### src/rtl/mioc_flop_pkg.sv
// Shared definitions for the MIOC flop driver.
//   op_e         : command operation codes (WRITE, SET, RESET, READ)
//   state_e      : driver sequencer states
//   pins_t       : bundle of the four flop control lines in1..in4
//   PINS_IDLE    : idle levels of the control lines
//   phase_pins() : control-line levels for a given state/operation
//   rsp_check()  : error rule applied to the sampled q/qbar
package mioc_flop_pkg;

  typedef enum logic [1:0] {
    OP_WRITE = 2'd0,
    OP_SET   = 2'd1,
    OP_RESET = 2'd2,
    OP_READ  = 2'd3
  } op_e;

  typedef enum logic [2:0] {
    ST_IDLE,
    ST_SETUP,
    ST_ASSERT,
    ST_SETTLE,
    ST_RESP
  } state_e;

  typedef struct packed {
    logic in1;  // async reset, active-high
    logic in2;  // clock, flop captures on falling edge
    logic in3;  // data
    logic in4;  // async set, active-high
  } pins_t;

  localparam logic IDLE_IN1 = 1'b0;
  localparam logic IDLE_IN2 = 1'b1;
  localparam logic IDLE_IN3 = 1'b0;
  localparam logic IDLE_IN4 = 1'b0;

  localparam pins_t PINS_IDLE = '{in1: IDLE_IN1, in2: IDLE_IN2,
                                  in3: IDLE_IN3, in4: IDLE_IN4};

  // Control-line levels that belong to a phase of a command.
  function automatic pins_t phase_pins(input state_e st, input op_e op,
                                       input logic d);
    pins_t p;
    p = PINS_IDLE;
    case (st)
      ST_SETUP: p.in3 = d;
      ST_ASSERT: begin
        case (op)
          OP_WRITE: begin
            p.in3 = d;
            p.in2 = 1'b0;
          end
          OP_SET:   p.in4 = 1'b1;
          OP_RESET: p.in1 = 1'b1;
          default:  p = PINS_IDLE;
        endcase
      end
      ST_SETTLE, ST_RESP: begin
        if (op == OP_WRITE) p.in3 = d;
      end
      default: p = PINS_IDLE;
    endcase
    return p;
  endfunction

  // RESET and READ report the sampled value without judging it.
  function automatic logic rsp_check(input op_e op, input logic d,
                                     input logic q, input logic qbar);
    logic err;
    err = 1'b0;
    case (op)
      OP_WRITE: err = (q != d) || (qbar == q);
      OP_SET:   err = (q != 1'b1) || (qbar == q);
      default:  err = 1'b0;
    endcase
    return err;
  endfunction

endpackage

### src/rtl/mioc_flop_phase_timer.sv
// Loadable 8-bit down-counter shared by the SETUP, ASSERT and SETTLE phases.
//   clk_i      : clock
//   rst_ni     : synchronous active-low reset (counter to 0)
//   load_i     : load load_val_i this cycle
//   load_val_i : value to load; a phase lasts load_val_i+1 cycles
//   done_o     : counter has reached 0
module mioc_flop_phase_timer (
  input  logic       clk_i,
  input  logic       rst_ni,
  input  logic       load_i,
  input  logic [7:0] load_val_i,
  output logic       done_o
);

  logic [7:0] cnt_q, cnt_d;

  always_comb begin
    cnt_d = cnt_q;
    if (load_i) begin
      cnt_d = load_val_i;
    end else if (cnt_q != '0) begin
      cnt_d = cnt_q - 8'd1;
    end
  end

  always_ff @(posedge clk_i) begin
    if (!rst_ni) begin
      cnt_q <= '0;
    end else begin
      cnt_q <= cnt_d;
    end
  end

  assign done_o = (cnt_q == '0);

endmodule

### src/rtl/mioc_flop_driver.sv
// Command-driven sequencer producing timed control waveforms for a MIOC
// 6-NOR flop cell and returning a checked sample of its outputs.
//   PULSE_CYC  : cycles per driven phase (1..255)
//   SETTLE_CYC : idle cycles between releasing the pins and sampling (1..255)
//   clk, rst_n             : clock, synchronous active-low reset
//   cmd_valid/cmd_ready    : command handshake; cmd_op, cmd_d payload
//   rsp_valid/rsp_ready    : response handshake; rsp_q, rsp_err payload
//   in1..in4               : registered flop control lines (reset, clk, D, set)
//   q, qbar                : flop outputs
module mioc_flop_driver
  import mioc_flop_pkg::*;
#(
  parameter int unsigned PULSE_CYC  = 2,
  parameter int unsigned SETTLE_CYC = 1
) (
  input  logic       clk,
  input  logic       rst_n,
  input  logic       cmd_valid,
  output logic       cmd_ready,
  input  logic [1:0] cmd_op,
  input  logic       cmd_d,
  output logic       rsp_valid,
  input  logic       rsp_ready,
  output logic       rsp_q,
  output logic       rsp_err,
  output logic       in1,
  output logic       in2,
  output logic       in3,
  output logic       in4,
  input  logic       q,
  input  logic       qbar
);

  if (PULSE_CYC < 1 || PULSE_CYC > 255) begin : g_bad_pulse_cyc
    $error("mioc_flop_driver: PULSE_CYC must be in 1..255");
  end
  if (SETTLE_CYC < 1 || SETTLE_CYC > 255) begin : g_bad_settle_cyc
    $error("mioc_flop_driver: SETTLE_CYC must be in 1..255");
  end

  // Pins are registered from the current state, so they trail the state by
  // one cycle. SETTLE therefore lasts SETTLE_CYC+1 cycles so that exactly
  // SETTLE_CYC idle-pin cycles precede the sample.
  localparam logic [7:0] PULSE_LOAD  = 8'(PULSE_CYC - 1);
  localparam logic [7:0] SETTLE_LOAD = 8'(SETTLE_CYC);

  state_e     state_q, state_d;
  op_e        op_q, op_d;
  logic       dat_q, dat_d;
  pins_t      pins_q, pins_d;
  logic       rsp_q_q, rsp_q_d;
  logic       rsp_err_q, rsp_err_d;
  logic       tmr_load;
  logic [7:0] tmr_val;
  logic       tmr_done;

  mioc_flop_phase_timer u_timer (
    .clk_i      (clk),
    .rst_ni     (rst_n),
    .load_i     (tmr_load),
    .load_val_i (tmr_val),
    .done_o     (tmr_done)
  );

  always_comb begin
    state_d   = state_q;
    op_d      = op_q;
    dat_d     = dat_q;
    rsp_q_d   = rsp_q_q;
    rsp_err_d = rsp_err_q;
    tmr_load  = 1'b0;
    tmr_val   = '0;

    case (state_q)
      ST_IDLE: begin
        if (cmd_valid) begin
          op_d     = op_e'(cmd_op);
          dat_d    = cmd_d;
          tmr_load = 1'b1;
          case (op_e'(cmd_op))
            OP_WRITE: begin
              state_d = ST_SETUP;
              tmr_val = PULSE_LOAD;
            end
            OP_SET, OP_RESET: begin
              state_d = ST_ASSERT;
              tmr_val = PULSE_LOAD;
            end
            default: begin
              state_d = ST_SETTLE;
              tmr_val = SETTLE_LOAD;
            end
          endcase
        end
      end
      ST_SETUP: begin
        if (tmr_done) begin
          state_d  = ST_ASSERT;
          tmr_load = 1'b1;
          tmr_val  = PULSE_LOAD;
        end
      end
      ST_ASSERT: begin
        if (tmr_done) begin
          state_d  = ST_SETTLE;
          tmr_load = 1'b1;
          tmr_val  = SETTLE_LOAD;
        end
      end
      ST_SETTLE: begin
        if (tmr_done) begin
          state_d   = ST_RESP;
          rsp_q_d   = q;
          rsp_err_d = rsp_check(op_q, dat_q, q, qbar);
        end
      end
      ST_RESP: begin
        if (rsp_ready) state_d = ST_IDLE;
      end
      default: state_d = ST_IDLE;
    endcase

    // Leaving RESP drops in3 on the same edge rather than one cycle late.
    if (state_d == ST_IDLE) begin
      pins_d = PINS_IDLE;
    end else begin
      pins_d = phase_pins(state_q, op_q, dat_q);
    end
  end

  always_ff @(posedge clk) begin
    if (!rst_n) begin
      state_q   <= ST_IDLE;
      op_q      <= OP_WRITE;
      dat_q     <= 1'b0;
      pins_q    <= PINS_IDLE;
      rsp_q_q   <= 1'b0;
      rsp_err_q <= 1'b0;
    end else begin
      state_q   <= state_d;
      op_q      <= op_d;
      dat_q     <= dat_d;
      pins_q    <= pins_d;
      rsp_q_q   <= rsp_q_d;
      rsp_err_q <= rsp_err_d;
    end
  end

  assign cmd_ready = (state_q == ST_IDLE);
  assign rsp_valid = (state_q == ST_RESP);
  assign rsp_q     = rsp_q_q;
  assign rsp_err   = rsp_err_q;
  assign in1       = pins_q.in1;
  assign in2       = pins_q.in2;
  assign in3       = pins_q.in3;
  assign in4       = pins_q.in4;

endmodule

### config.mk
export PLATFORM = ihp-sg13g2
export DESIGN_NAME = mioc_flop_driver
export DESIGN_NICKNAME = d
export VERILOG_FILES = /design/src/rtl/mioc_flop_pkg.sv /design/src/rtl/mioc_flop_phase_timer.sv /design/src/rtl/mioc_flop_driver.sv
export SDC_FILE = /design/constraint.sdc
export NUM_CORES = 1
export LEC_CHECK = 0
export BUFFER_PORTS_ARGS = -buffer_cell sg13g2_buf_2
export CORE_AREA = 35 35 98 101
export CTS_BUF_LIST = sg13g2_buf_2 sg13g2_buf_4 sg13g2_buf_8
export CTS_CLUSTER_DIAMETER = 150
export DETAILED_ROUTE_END_ITERATION = 12
export DIE_AREA = 0 0 133 136
export PLACE_DENSITY = 0.66
export REMOVE_ABC_BUFFERS = 1
export SYNTH_ARGS = -nofsm -noshare
export SYNTH_HDL_FRONTEND = slang
export SYNTH_SLANG_ARGS = --single-unit
### constraint.sdc
create_clock -name clk -period 2 [get_ports clk]
set_clock_uncertainty 0.2 [all_clocks]
set_input_delay 0.2 -clock clk [delete_from_list [all_inputs] [get_ports clk]]
set_output_delay 0.2 -clock clk [all_outputs]
set_load 0.005 [all_outputs]
### ihp-sg13g2_excerpts/config.mk
# From ihp-sg13g2/config.mk (excerpt)
# A value set with ?= is a default, which the design's own settings replace.
export DONT_USE_CELLS += \
sg13g2_lgcp_1 \
sg13g2_sighold \
sg13g2_slgcp_1 \
sg13g2_dfrbp_2
export MIN_ROUTING_LAYER    ?= Metal2
export MAX_ROUTING_LAYER    ?= Metal5
### ihp-sg13g2_excerpts/tech.lef
# From ihp-sg13g2/lef/sg13g2_tech.lef (excerpt)
LAYER Metal1
  TYPE ROUTING ;
  DIRECTION HORIZONTAL ;
  PITCH 0.42 ;
  WIDTH 0.16 ;
END Metal1
LAYER Metal2
  TYPE ROUTING ;
  DIRECTION VERTICAL ;
  PITCH 0.48 ;
  WIDTH 0.20 ;
END Metal2
LAYER Metal3
  TYPE ROUTING ;
  DIRECTION HORIZONTAL ;
  PITCH 0.42 ;
  WIDTH 0.20 ;
END Metal3
LAYER Metal4
  TYPE ROUTING ;
  DIRECTION VERTICAL ;
  PITCH 0.48 ;
  WIDTH 0.20 ;
END Metal4
LAYER Metal5
  TYPE ROUTING ;
  DIRECTION HORIZONTAL ;
  PITCH 0.42 ;
  WIDTH 0.20 ;
END Metal5
# From ihp-sg13g2/lef/sg13g2_stdcell.lef (excerpt)
SITE CoreSite
  CLASS CORE ;
  SIZE 0.48 BY 3.78 ;
END CoreSite
### ihp-sg13g2_excerpts/setRC.tcl
# From ihp-sg13g2/setRC.tcl (excerpt)
# Resistance in kohm and capacitance in pF, per um of wire. Final timing uses extracted values instead.
set_layer_rc -layer Metal2 -resistance 2.53519E-03 -capacitance 1.69121E-04
set_layer_rc -layer Metal3 -resistance 1.54329E-03 -capacitance 1.82832E-04
set_layer_rc -layer Metal4 -resistance 6.31424E-04 -capacitance 1.66454E-04
set_layer_rc -layer Metal5 -resistance 6.84051E-04 -capacitance 8.57431E-05
set_wire_rc -signal -resistance 2.07259E-03 -capacitance 1.73072E-04
set_wire_rc -clock -resistance 2.48603E-03 -capacitance 1.44812E-04
### ihp-sg13g2_excerpts/cells.lib
/* Parts of the Liberty data used for synthesis and timing (excerpt, values as in the source).
   Cells: for some kinds of gate, the type with the most total area after synthesis (run 1). It also
   covers part of the worst setup path after layout (run 1). Delay tables are given for some arcs of
   that path. Everything else is left out. */
/* ihp-sg13g2/lib/sg13g2_stdcell_typ_1p20V_25C.lib */
library (sg13g2_stdcell_typ_1p20V_25C) {
  delay_model : table_lookup;
  capacitive_load_unit (1,pf);
  leakage_power_unit : "1pW";
  time_unit : "1ns";
  voltage_unit : "1V";
  input_threshold_pct_fall : 50;
  input_threshold_pct_rise : 50;
  nom_temperature : 25;
  nom_voltage : 1.2;
  output_threshold_pct_fall : 50;
  output_threshold_pct_rise : 50;
  slew_lower_threshold_pct_fall : 20;
  slew_lower_threshold_pct_rise : 20;
  slew_upper_threshold_pct_fall : 80;
  slew_upper_threshold_pct_rise : 80;
  operating_conditions (sg13g2_stdcell_typ_1p20V_25C) {
    process : 1;
    temperature : 25;
    voltage : 1.2;
  }
  lu_table_template (TIMING_DELAY_7x7ds1) {
    variable_1 : input_net_transition;
    variable_2 : total_output_net_capacitance;
  }
  cell (sg13g2_a21oi_1) {
    area : 9.072;
    cell_leakage_power : 114.477;
    pin (Y) {
      direction : "output";
      function : "!((A1*A2)+B1)";
      max_capacitance : 0.3;
      timing () {
        related_pin : "A2";
        timing_sense : negative_unate;
        timing_type : combinational;
        cell_rise (TIMING_DELAY_7x7ds1) {
          index_1 ("0.0186, 0.0966, 0.174, 0.3294, 0.6408, 1.263, 2.5074");
          index_2 ("0.001, 0.0234, 0.039, 0.0648, 0.108, 0.18, 0.3");
          values ( \
            "0.0549455, 0.186451, 0.276798, 0.42621, 0.675843, 1.09195, 1.7847", \
            "0.0831245, 0.219637, 0.310125, 0.459486, 0.709508, 1.12567, 1.81979", \
            "0.100136, 0.247476, 0.338835, 0.488364, 0.738427, 1.15533, 1.84734", \
            "0.12236, 0.296557, 0.393826, 0.546295, 0.796906, 1.21322, 1.90683", \
            "0.149599, 0.375366, 0.487611, 0.654506, 0.914106, 1.33362, 2.02739", \
            "0.180584, 0.486707, 0.627909, 0.826543, 1.11728, 1.56075, 2.26428", \
            "0.221985, 0.635455, 0.826465, 1.08257, 1.43728, 1.94731, 2.70578" \
          );
        }
      }
    }
    pin (A1) {
      direction : "input";
      capacitance : 0.00301392;
    }
    pin (A2) {
      direction : "input";
      capacitance : 0.00304949;
    }
    pin (B1) {
      direction : "input";
      capacitance : 0.00287829;
    }
  }
  cell (sg13g2_dfrbpq_1) {
    area : 48.9888;
    cell_leakage_power : 510.516;
    pin (Q) {
      direction : "output";
      function : "IQ";
      max_capacitance : 0.3;
    }
    pin (CLK) {
      direction : "input";
      capacitance : 0.00276968;
    }
    pin (D) {
      direction : "input";
      capacitance : 0.00141962;
    }
    pin (RESET_B) {
      direction : "input";
      capacitance : 0.00508666;
    }
    ff (IQ,IQN) {
      clear : "RESET_B'";
      clocked_on : "CLK";
      next_state : "D";
    }
  }
  cell (sg13g2_nand2_1) {
    area : 7.2576;
    cell_leakage_power : 81.2456;
    pin (Y) {
      direction : "output";
      function : "!(A*B)";
      max_capacitance : 0.3;
    }
    pin (A) {
      direction : "input";
      capacitance : 0.00288593;
    }
    pin (B) {
      direction : "input";
      capacitance : 0.00297812;
    }
  }
  cell (sg13g2_nand4_1) {
    area : 10.8864;
    pin (Y) {
      direction : "output";
      function : "!(A*B*C*D)";
      max_capacitance : 0.3;
      timing () {
        related_pin : "C";
        timing_sense : negative_unate;
        timing_type : combinational;
        cell_fall (TIMING_DELAY_7x7ds1) {
          index_1 ("0.0186, 0.0966, 0.174, 0.3294, 0.6408, 1.263, 2.5074");
          index_2 ("0.001, 0.0234, 0.039, 0.0648, 0.108, 0.18, 0.3");
          values ( \
            "0.0791897, 0.257114, 0.379621, 0.581898, 0.920276, 1.48483, 2.42468", \
            "0.10484, 0.287102, 0.410026, 0.612881, 0.951772, 1.51633, 2.45636", \
            "0.122763, 0.31317, 0.436788, 0.639716, 0.978718, 1.5433, 2.48382", \
            "0.149237, 0.359991, 0.487556, 0.692292, 1.03187, 1.59691, 2.53813", \
            "0.184844, 0.43981, 0.57861, 0.793643, 1.13878, 1.70466, 2.64554", \
            "0.231357, 0.56474, 0.728882, 0.968928, 1.3381, 1.91894, 2.86522", \
            "0.305536, 0.750595, 0.96008, 1.24848, 1.67121, 2.30329, 3.28792" \
          );
        }
      }
    }
    pin (A) {
      direction : "input";
      capacitance : 0.00287103;
    }
    pin (B) {
      direction : "input";
      capacitance : 0.00301034;
    }
    pin (C) {
      direction : "input";
      capacitance : 0.00302907;
    }
    pin (D) {
      direction : "input";
      capacitance : 0.00299934;
    }
  }
}
## Word-level counts from Yosys, hierarchy flattened

Index checks and enable logic that the tools add are counted.

- Register bits after elaboration: 20
- Bits in latches: 0
- RAM bits: 0
- ROM bits: 0
- Bits of input ports: 9
- Memories kept: 0

- $add $sub $neg: 1
- Multiply operators: 0
- Divide/modulo/power cells: 0
- Magnitude comparators: 0
- Equal/unequal tests: 10
- Shift-type cells: 0
- Muxes and demuxes: 21
- Bitwise gates (word level): 3
- Reductions and logical operators: 16

Operators by type and width:

| operator | number |
|---|---|
| 8-bit 2-to-1 mux | 2 |
| 3-bit 2-to-1 mux | 5 |
| 3-bit case mux with 5 select lines | 1 |
| 8-bit zero test | 1 |
| 8-bit nonzero test | 1 |
| 2-bit OR reduction | 4 |
| 8-bit by 1-bit subtractor with 8-bit output (second input constant) | 1 |
| 1-bit 2-to-1 mux | 7 |
| 3-bit by 2-bit equality test with 1-bit output (second input constant) | 2 |
| 3-bit zero test | 2 |
| 1-bit case mux with 2 select lines | 3 |
| 2-bit by 1-bit equality test with 1-bit output (second input constant) | 2 |
| 2-bit equality test (second input constant) | 2 |
| 2-bit zero test | 2 |
| 2-bit case mux with 2 select lines | 1 |
| 2-bit AND reduction | 2 |
| 3-bit by 1-bit equality test with 1-bit output (second input constant) | 1 |
| 3-bit equality test (second input constant) | 1 |
| 1-bit NOT | 3 |
| 1-bit case mux with 3 select lines | 1 |
| 3-bit OR reduction | 1 |
| 1-bit logical OR | 2 |
| 2-bit 2-to-1 mux | 1 |
| 2-bit nonzero test | 1 |
| other kinds (2) | 2 |

## Depth between registers and ports, before layout

Gate-level depths: netlist (run 1).

- Word-level depth: 7
- Gate-level depth with buffers: 4

## Modules after synthesis

Synthesis (run 1) repeated with hierarchy kept, for this count alone.

- Cells, all modules: 129
- Area total of the unflattened synthesis: 2039.2 um^2

Modules (own cells, without submodules):

| module | instances | cells each | area an instance (um^2) |
|---|---|---|---|
| mioc_flop_driver | 1 | 77 | 1219.2 |
| mioc_flop_phase_timer | 1 | 52 | 820.0 |

## Worst setup path before layout (run 1)

No wires, ideal clock.

- Path kind: register to register
- Start: register u_timer.cnt_q[0]
- End: register rsp_err_q, in the netlist rsp_err
- Library setup time: 0.124 ns
- Arrival: 0.921 ns
- Data required time: 1.676 ns
- Slack: 0.755 ns
- Stages on the path, launching flop included: 5
- Path buffers: 0
- Clock period less this slack: 1.245 ns
- Cell sequence: dfrbpq_1 > nor4_2 > nand4_1 > or4_1 > a21oi_1

- Cells in the longest elaborated chain, start to end: 2

Ends and longest elaborated chain:

| item | RTL line | RTL |
|---|---|---|
| from (decl) | mioc_flop_phase_timer.sv:15 | `logic [7:0] cnt_q, cnt_d;` |
| from (signal assigned) | mioc_flop_phase_timer.sv:30 | `cnt_q <= cnt_d;` |
| 8-bit zero test | mioc_flop_phase_timer.sv:34 | `assign done_o = (cnt_q == '0);` |
| 2-bit AND reduction (no line) | - |  |
| to (signal assigned) | mioc_flop_driver.sv:145 | `rsp_err_q <= rsp_err_d;` |
| to (decl) | mioc_flop_driver.sv:52 | `logic rsp_err_q, rsp_err_d;` |

Every way passes these cells.
A chain may end at the register's enable or synchronous reset.

## Final worst setup path (run 1)

Same ends and word-level chain as after synthesis.

## The excerpt's cells in the synthesized netlist (run 1)

Cells by type:

| cell type | number | area of all instances (um^2) |
|---|---|---|
| dfrbpq_1 | 20 | 979.8 |
| a21oi_1 | 14 | 127.0 |
| nand2_1 | 11 | 79.8 |
| nand4_1 | 3 | 32.7 |
| types not in the excerpt (20) | 57 | 567.9 |
| all cells | 105 | 1787.2 |

## Slew, load and delay along the final worst setup path (run 1)

With extracted wires. A load is pins plus wire; the timer also models wire resistance, so a delay can differ from the table's value at that load.

- Path kind: register to register
- Clock arrival at the launching flip-flop: 0.1917 ns

Arc by arc:

| cell type | pins | edges | wire delay to the input (ns) | input slew (ns) | fanout | load (pF) | arc delay (ns) |
|---|---|---|---|---|---|---|---|
| dfrbpq_1 | CLK -> Q | rise -> fall | 0.0000 | 0.0574 | 6 | 0.0260 | 0.2336 |
| nor4_2 | A -> Y | fall -> rise | 0.0003 | 0.0856 | 4 | 0.0158 | 0.2220 |
| nand4_1 | C -> Y | rise -> fall | 0.0002 | 0.1889 | 5 | 0.0241 | 0.3227 |
| or4_1 | B -> X | fall -> fall | 0.0006 | 0.2942 | 1 | 0.0035 | 0.2613 |
| a21oi_1 | A2 -> Y | fall -> rise | 0.0000 | 0.0459 | 1 | 0.0022 | 0.0721 |

- Arrival: 1.3045 ns
- Data required time: 1.8656 ns
- Slack: 0.5611 ns

==> results.py, run 1 <==
metrics = {
    "yosys": {
        "synth.avg_cell_area_um2": 17.0,
        "ys_seq_area_share_pct": 54.8,
        "synthCells": 105,
        "syn-cell-area_mm2": 0.00179,
        "synth_cell_types": 24,
        "ys.warnings.count": 1,
        "ys_ff_latch": 20,
    },
    "floorplan": {
        "start_util_pct": 47.0,
        "std_cell_rows": 16,
        "die_area_mm2": 0.0181,
        "die-height_um": 136,
        "die-width_um": 133,
        "tapCellCount": 0,
        "coreArea_mm2": 0.00380,
        "io_pins": 17,
    },
    "worst_hold_path": {
        "min_path_cells": 3,
        "whs_endpoint": "u_timer.cnt_q[7]$_SDFFE_PN0P_",
        "worstHoldStart": "rst_n",
        "hold_class": "input pin to register",
    },
    "route": {
        "drt_pass1_iterations": 4,
        "detail_route.wl_per_cell_um": 22.0,
        "drt_iter0_markers": 18,
        "drc": 0,
        "viasPerCell": 5.45,
        "vias": 807,
        "drtAntennaViolNets": 0,
        "wirelength_um": 3260,
    },
    "worst_setup_path": {
        "slowest_stage": "nand4_1",
        "cp_max_fo": 6,
        "critPathRequiredTime_ps": 1870,
        "reg2reg_to": "rsp_err$_SDFFE_PN0P_",
        "r2r-start": "u_timer.cnt_q[0]$_SDFFE_PN0P_",
        "end_kind": "register",
        "critPathArrivalTime_ps": 1300,
        "worstSetupPathType": "register to register",
        "worst-r2r-cell-count": 4,
        "cp_slowest_stage_delay_ps": 320,
        "crit_buf_inv": 0,
        "crit_family": "simple AND/OR/NAND/NOR gates",
        "start_kind": "register",
        "path_cells": "nor4_2, nand4_1, or4_1, a21oi_1",
        "crit_start": "u_timer.cnt_q[0]$_SDFFE_PN0P_",
        "ff2ff_setup_slack_ps": 560,
    },
    "timing": {
        "relSlewSlack_pct": 79.5,
        "hold_viol": 0,
        "fin_ws_ps": 561,
        "period_share_pct": 71.9,
        "setup_viol": 0,
        "drv_fanout": 0,
        "finalSetupTns_ps": 0,
        "timing.hold.ws_ps": 12.7,
        "tightest_slew_ps": 514,
        "min_period_ps": 1440,
        "rsz0062_at_grt": "false",
        "slew_viol_final": 0,
        "clock.fmax_ghz": 0.695,
    },
    "cts": {
        "path_clk_slew_ps": 60,
        "numClockSinks": 20,
        "cts-root-buf": "buf_2",
        "cts_setup_buffers": 0,
        "htree_levels": 2,
        "cts_tree": "built",
        "clock_path_buffers": 2,
        "cts-resized-gates": 0,
        "insertion_delay_ps": 200,
        "numCtsBuffers": 5,
        "postCtsHoldBufs": 2,
    },
    "power_and_ir_drop": {
        "p_total_mw": 1.28,
        "power_density_mw_per_mm2": 591,
        "vdd_drop_max_v": 0.00472,
        "p_leak_nw": 109,
    },
    "job": {
        "maxCapViolations": 0,
    },
    "grt": {
        "grt_overflow": 0,
        "grt_max_degree": 8,
        "grt_pass1_wl_um": 4980,
        "grt_usage_pct": 2.58,
        "use_metal2_pct": 6.87,
        "grt_pass1_vias": 779,
        "antenna_found_initial": 0,
        "grt_use_metal4_pct": 0,
        "busiest_layer": "Metal2",
        "grt_util_metal3_pct": 3.83,
    },
    "layout": {
        "antenna_cells": 0,
        "fin_nets": 159,
        "area_growth_pct": 21.1,
        "finalCoreUtilization_pct": 56.9,
        "drive_gt1_share_pct": 15.5,
        "fillCellCount": 224,
    },
    "placement": {
        "numPortBuffers": 16,
        "dp_hpwl_um": 2570,
        "post-place-ws_ps": 570,
        "place.gp.congestion": 0.468,
    },
    "status": {
        "outcome": "finished clean",
    },
}
cells by family after synthesis:
group / count (synthesis) / share of synthesized area (%)
simple gates: 52 / 27.7
compound gates: 21 / 11.0
flops: 20 / 54.8
buf+inv: 6 / 1.83
xor+xnor: 4 / 3.25
mux: 1 / 1.02
other cells: 1 / 0.406
cell usage in the layout (no fill, tap or decap):
| cell type | instances |
|---|---|
| a21oi_1 | 14 |
| a221oi_1 | 1 |
| and2_1 | 3 |
| and3_1 | 1 |
| and4_1 | 1 |
| buf_2 | 21 |
| dfrbpq_1 | 20 |
| dlygate4sd3_1 | 3 |
| inv_1 | 6 |
| mux2_1 | 1 |
| nand2_1 | 11 |
| nand2b_1 | 5 |
| nand3_1 | 7 |
| nand3b_1 | 2 |
| nand4_1 | 3 |
| nor2_1 | 6 |
| nor2b_1 | 2 |
| nor3_1 | 5 |
| nor4_1 | 1 |
| nor4_2 | 2 |
| o21ai_1 | 6 |
| or2_1 | 2 |
| or4_1 | 1 |
| tiehi | 20 |
| xnor2_1 | 2 |
| xor2_1 | 2 |
worst max path at each step:
stage | to | cells past startpoint
after global placement | rsp_err$_SDFFE_PN0P_ | 4
final | rsp_err$_SDFFE_PN0P_ | 4
after detailed placement | rsp_err$_SDFFE_PN0P_ | 4
after CTS | rsp_err$_SDFFE_PN0P_ | 4
after global routing | rsp_err$_SDFFE_PN0P_ | 4
after floorplan | rsp_err$_SDFFE_PN0P_ | 4
cell usage after synthesis:
master    count  area [um^2]
nand4_1       3         32.7
a221oi_1      1         14.5
inv_1         6         32.7
nand2b_1      5         45.4
a21oi_1      14          127
xor2_1        2         29.0
dfrbpq_1     20          980
and3_1        1         12.7
nand2_1      11         79.8
o21ai_1       6         54.4
and4_1        1         14.5
nor2b_1       2         18.1
nand3b_1      2         25.4
nand3_1       7         63.5
or4_1         1         14.5
or2_1         2         18.1
mux2_1        1         18.1
nor3_1        5         45.4
and2_1        3         27.2
nor4_2        2         43.5
nor4_1        1         10.9
xnor2_1       2         29.0
nor2_1        6         43.5
tiehi         1         7.26
registers in the layout (all words and copies together), names as in the netlist:
name / cells
in2: 1
op_q: 2
u_timer.cnt_q: 8
in1: 1
in4: 1
rsp_err: 1
dat_q: 1
rsp_q: 1
state_q: 3
in3: 1
worst register-to-register path, stage delays in order, from the launching register on:
cell      delay, ps
dfrbpq_1        230
nor4_2          220
nand4_1         320
or4_1           260
a21oi_1          70
layout make-up:
| cell class | count | area (um^2) | share of cell area [%] |
|---|---|---|---|
| inverter | 6 | 32.7 | 1.51 |
| timing repair buffer | 19 | 194 | 8.97 |
| sequential | 20 | 980 | 45.3 |
| tie | 20 | 145 | 6.71 |
| clock buffer | 5 | 45.4 | 2.10 |
| multi-input combinational | 78 | 767 | 35.5 |
stage by stage:
step,cell area (um^2),instances
after floorplan,1930,124
after global placement,2070,140
after detailed placement,2070,140
after CTS,2150,147
after global routing,2160,148
final,2160,148
where the power goes:
group	internal, mW	total (mW)	switching, mW
sequential	0.661	0.729	0.0678
clock	0.0497	0.132	0.0826
combinational	0.186	0.418	0.232
total	0.897	1.28	0.382
metal layers:
layer / vias to the layer above / wire [um]
Metal3: 8 / 1370
Metal2: 349 / 1850
Metal5: - / 0
Metal4: 0 / 37
Metal1: 450 / -
No activity file was read; power rests on OpenSTA's default activity.
==> run 2, diff against run 1 <==
==> constraint.sdc (replaced) <==
create_clock -name clk -period 1.42 [get_ports clk]
set_clock_uncertainty 0.2 [all_clocks]
set_input_delay 0.142 -clock clk [delete_from_list [all_inputs] [get_ports clk]]
set_output_delay 0.142 -clock clk [all_outputs]
set_load 0.005 [all_outputs]
==> run 2 against run 1 <==
Utilization up 2.1 points. Sequential share of layout area down 1.6 points. Cell count up 4.7%. Combinational power up 49%. Critical path type unchanged. Largest cell class unchanged. Largest power group unchanged. Highest routed layer unchanged.
==> results.py, run 2 (synthesis gave the netlist of run 1 again) <==
metrics = {
    "grt": {
        "antenna_found_initial": 0,
        "grt_usage_pct": 2.61,
        "grt_pass1_wl_um": 5090,
        "grt_max_degree": 8,
        "grt_pass1_vias": 857,
        "grt_overflow": 0,
    },
    "worst_hold_path": {
        "worstHoldStart": "q",
        "min_path_cells": 4,
        "hold_class": "input pin to register",
        "whs_endpoint": "rsp_q$_SDFFE_PN0P_",
    },
    "layout": {
        "final_cell_area_mm2": 0.00224,
        "drive_gt1_share_pct": 14.8,
        "regMostFlops": "u_timer.cnt_q",
        "finalCoreUtilization_pct": 59.0,
        "largest_reg_flops": 8,
        "final_common_cell": "buf_2",
        "area_growth_pct": 25.5,
        "instances_no_fill": 155,
        "top_regs": "u_timer.cnt_q (8), state_q (3), op_q (2)",
        "mostFrequentLayoutCells": "buf_2 (21), dfrbpq_1 (20), tiehi (20), a21oi_1 (14), nand2_1 (11)",
        "fin_nets": 166,
        "antenna_cells": 0,
    },
    "floorplan": {
        "coreArea_mm2": 0.00380,
        "die-height_um": 136,
        "tapCellCount": 0,
        "start_util_pct": 47.0,
        "io_pins": 17,
        "die-width_um": 133,
        "std_cell_rows": 16,
        "die_area_mm2": 0.0181,
    },
    "worst_setup_path": {
        "start_kind": "register",
        "critPathRequiredTime_ps": 1290,
        "critPathArrivalTime_ps": 1140,
        "r2r-start": "u_timer.cnt_q[0]$_SDFFE_PN0P_",
        "end_kind": "register",
        "cp_max_fo": 6,
        "worstSetupPathType": "register to register",
        "ff2ff_setup_slack_ps": 150,
        "reg2reg_to": "rsp_q$_SDFFE_PN0P_",
        "worst-r2r-cell-count": 5,
    },
    "timing": {
        "drv_fanout": 0,
        "finalSetupTns_ps": 0,
        "setup_viol": 0,
        "min_period_ps": 1270,
        "timing.hold.ws_ps": 26.5,
        "rsz0062_at_grt": "false",
        "tightest_slew_ps": 241,
        "period_share_pct": 89.6,
        "slew_viol_final": 0,
        "relSlewSlack_pct": 90.4,
        "clock.fmax_ghz": 0.786,
        "hold_viol": 0,
        "fin_ws_ps": 148,
    },
    "route": {
        "metal2_length_um": 1870,
        "vias": 837,
        "drt_iter0_markers": 34,
        "drt_pass1_iterations": 4,
        "drc": 0,
        "wl_metal3_um": 1340,
        "drtAntennaViolNets": 0,
        "wirelength_um": 3260,
        "viasPerCell": 5.40,
        "metal4_length_um": 52,
        "detail_route.wl_per_cell_um": 21.0,
    },
    "power_and_ir_drop": {
        "vdd_drop_max_v": 0.00792,
        "p_leak_nw": 107,
        "power_density_mw_per_mm2": 815,
        "p_total_mw": 1.83,
    },
    "cts": {
        "cts_setup_buffers": 0,
        "path_clk_slew_ps": 60,
        "numClockSinks": 20,
        "cts-root-buf": "buf_2",
        "insertion_delay_ps": 190,
        "numCtsBuffers": 5,
        "cts-resized-gates": 0,
        "htree_levels": 2,
        "clock_path_buffers": 2,
        "cts_tree": "built",
    },
    "placement": {
        "dp.cells": 144,
        "dp_hpwl_um": 2650,
        "place.gp.congestion": 0.474,
        "post-place-ws_ps": 160,
        "place_area_mm2": 0.00210,
        "numPortBuffers": 16,
    },
    "status": {
        "outcome": "finished clean",
    },
    "job": {
        "maxCapViolations": 0,
    },
}
[run 2: changes by cell type in the layout (fill, tap and decap cells not counted), sizes merged]
cell	previous run	this run
dlygate4sd3	3	6
buf	21	25
[run 2: worst max path at each step]
stage	start	endpoint	slack [ps]	cells after the start
4_1_cts	u_timer.cnt_q[0]$_SDFFE_PN0P_	rsp_q$_SDFFE_PN0P_	150	5
6_report	u_timer.cnt_q[0]$_SDFFE_PN0P_	rsp_q$_SDFFE_PN0P_	150	5
5_1_grt	u_timer.cnt_q[0]$_SDFFE_PN0P_	rsp_q$_SDFFE_PN0P_	80	5
3_5_place_dp	u_timer.cnt_q[0]$_SDFFE_PN0P_	rsp_q$_SDFFE_PN0P_	160	5
3_3_place_gp	u_timer.cnt_q[0]$_SDFFE_PN0P_	rsp_q$_SDFFE_PN0P_	200	5
2_1_floorplan	u_timer.cnt_q[0]$_SDFFE_PN0P_	rsp_err$_SDFFE_PN0P_	170	4
[run 2: where the power goes]
group / switching [mW] / total (mW) / internal, mW
clock: 0.110 / 0.180 / 0.0700
combinational: 0.334 / 0.622 / 0.288
sequential: 0.0936 / 1.03 / 0.932
[run 2: per-layer routing]
| layer | part of all wire, % | global-route usage [%] |
|---|---|---|
| Metal2 | 57 | 6.44 |
| Metal3 | 41 | 4.24 |
| Metal4 | 1.6 | 0 |
| Metal5 | 0 | 0 |
[run 2: area by class of cell]
| type | instances | area (um^2) |
|---|---|---|
| repair buffers | 26 | 272 |
| tie cells | 20 | 145 |
| clock buffers | 5 | 45.4 |
| flip-flops and latches | 20 | 980 |
| inverters | 6 | 32.7 |
| fillers | 204 | 1560 |
| multi-input cells | 78 | 767 |
[run 2: repair_timing]
action | 4_1_cts | 5_1_grt
endpoints found under the hold margin | 8 | 0
hold buffers | 6 | 0
endpoints found under the setup margin | 0 | 0
[run 2: critical path: stages, from the launching register on]
cell	delay, ps
dfrbpq_1	230
nor4_2	230
nand4_1	190
buf_1	140
or2_1	110
a21oi_1	70
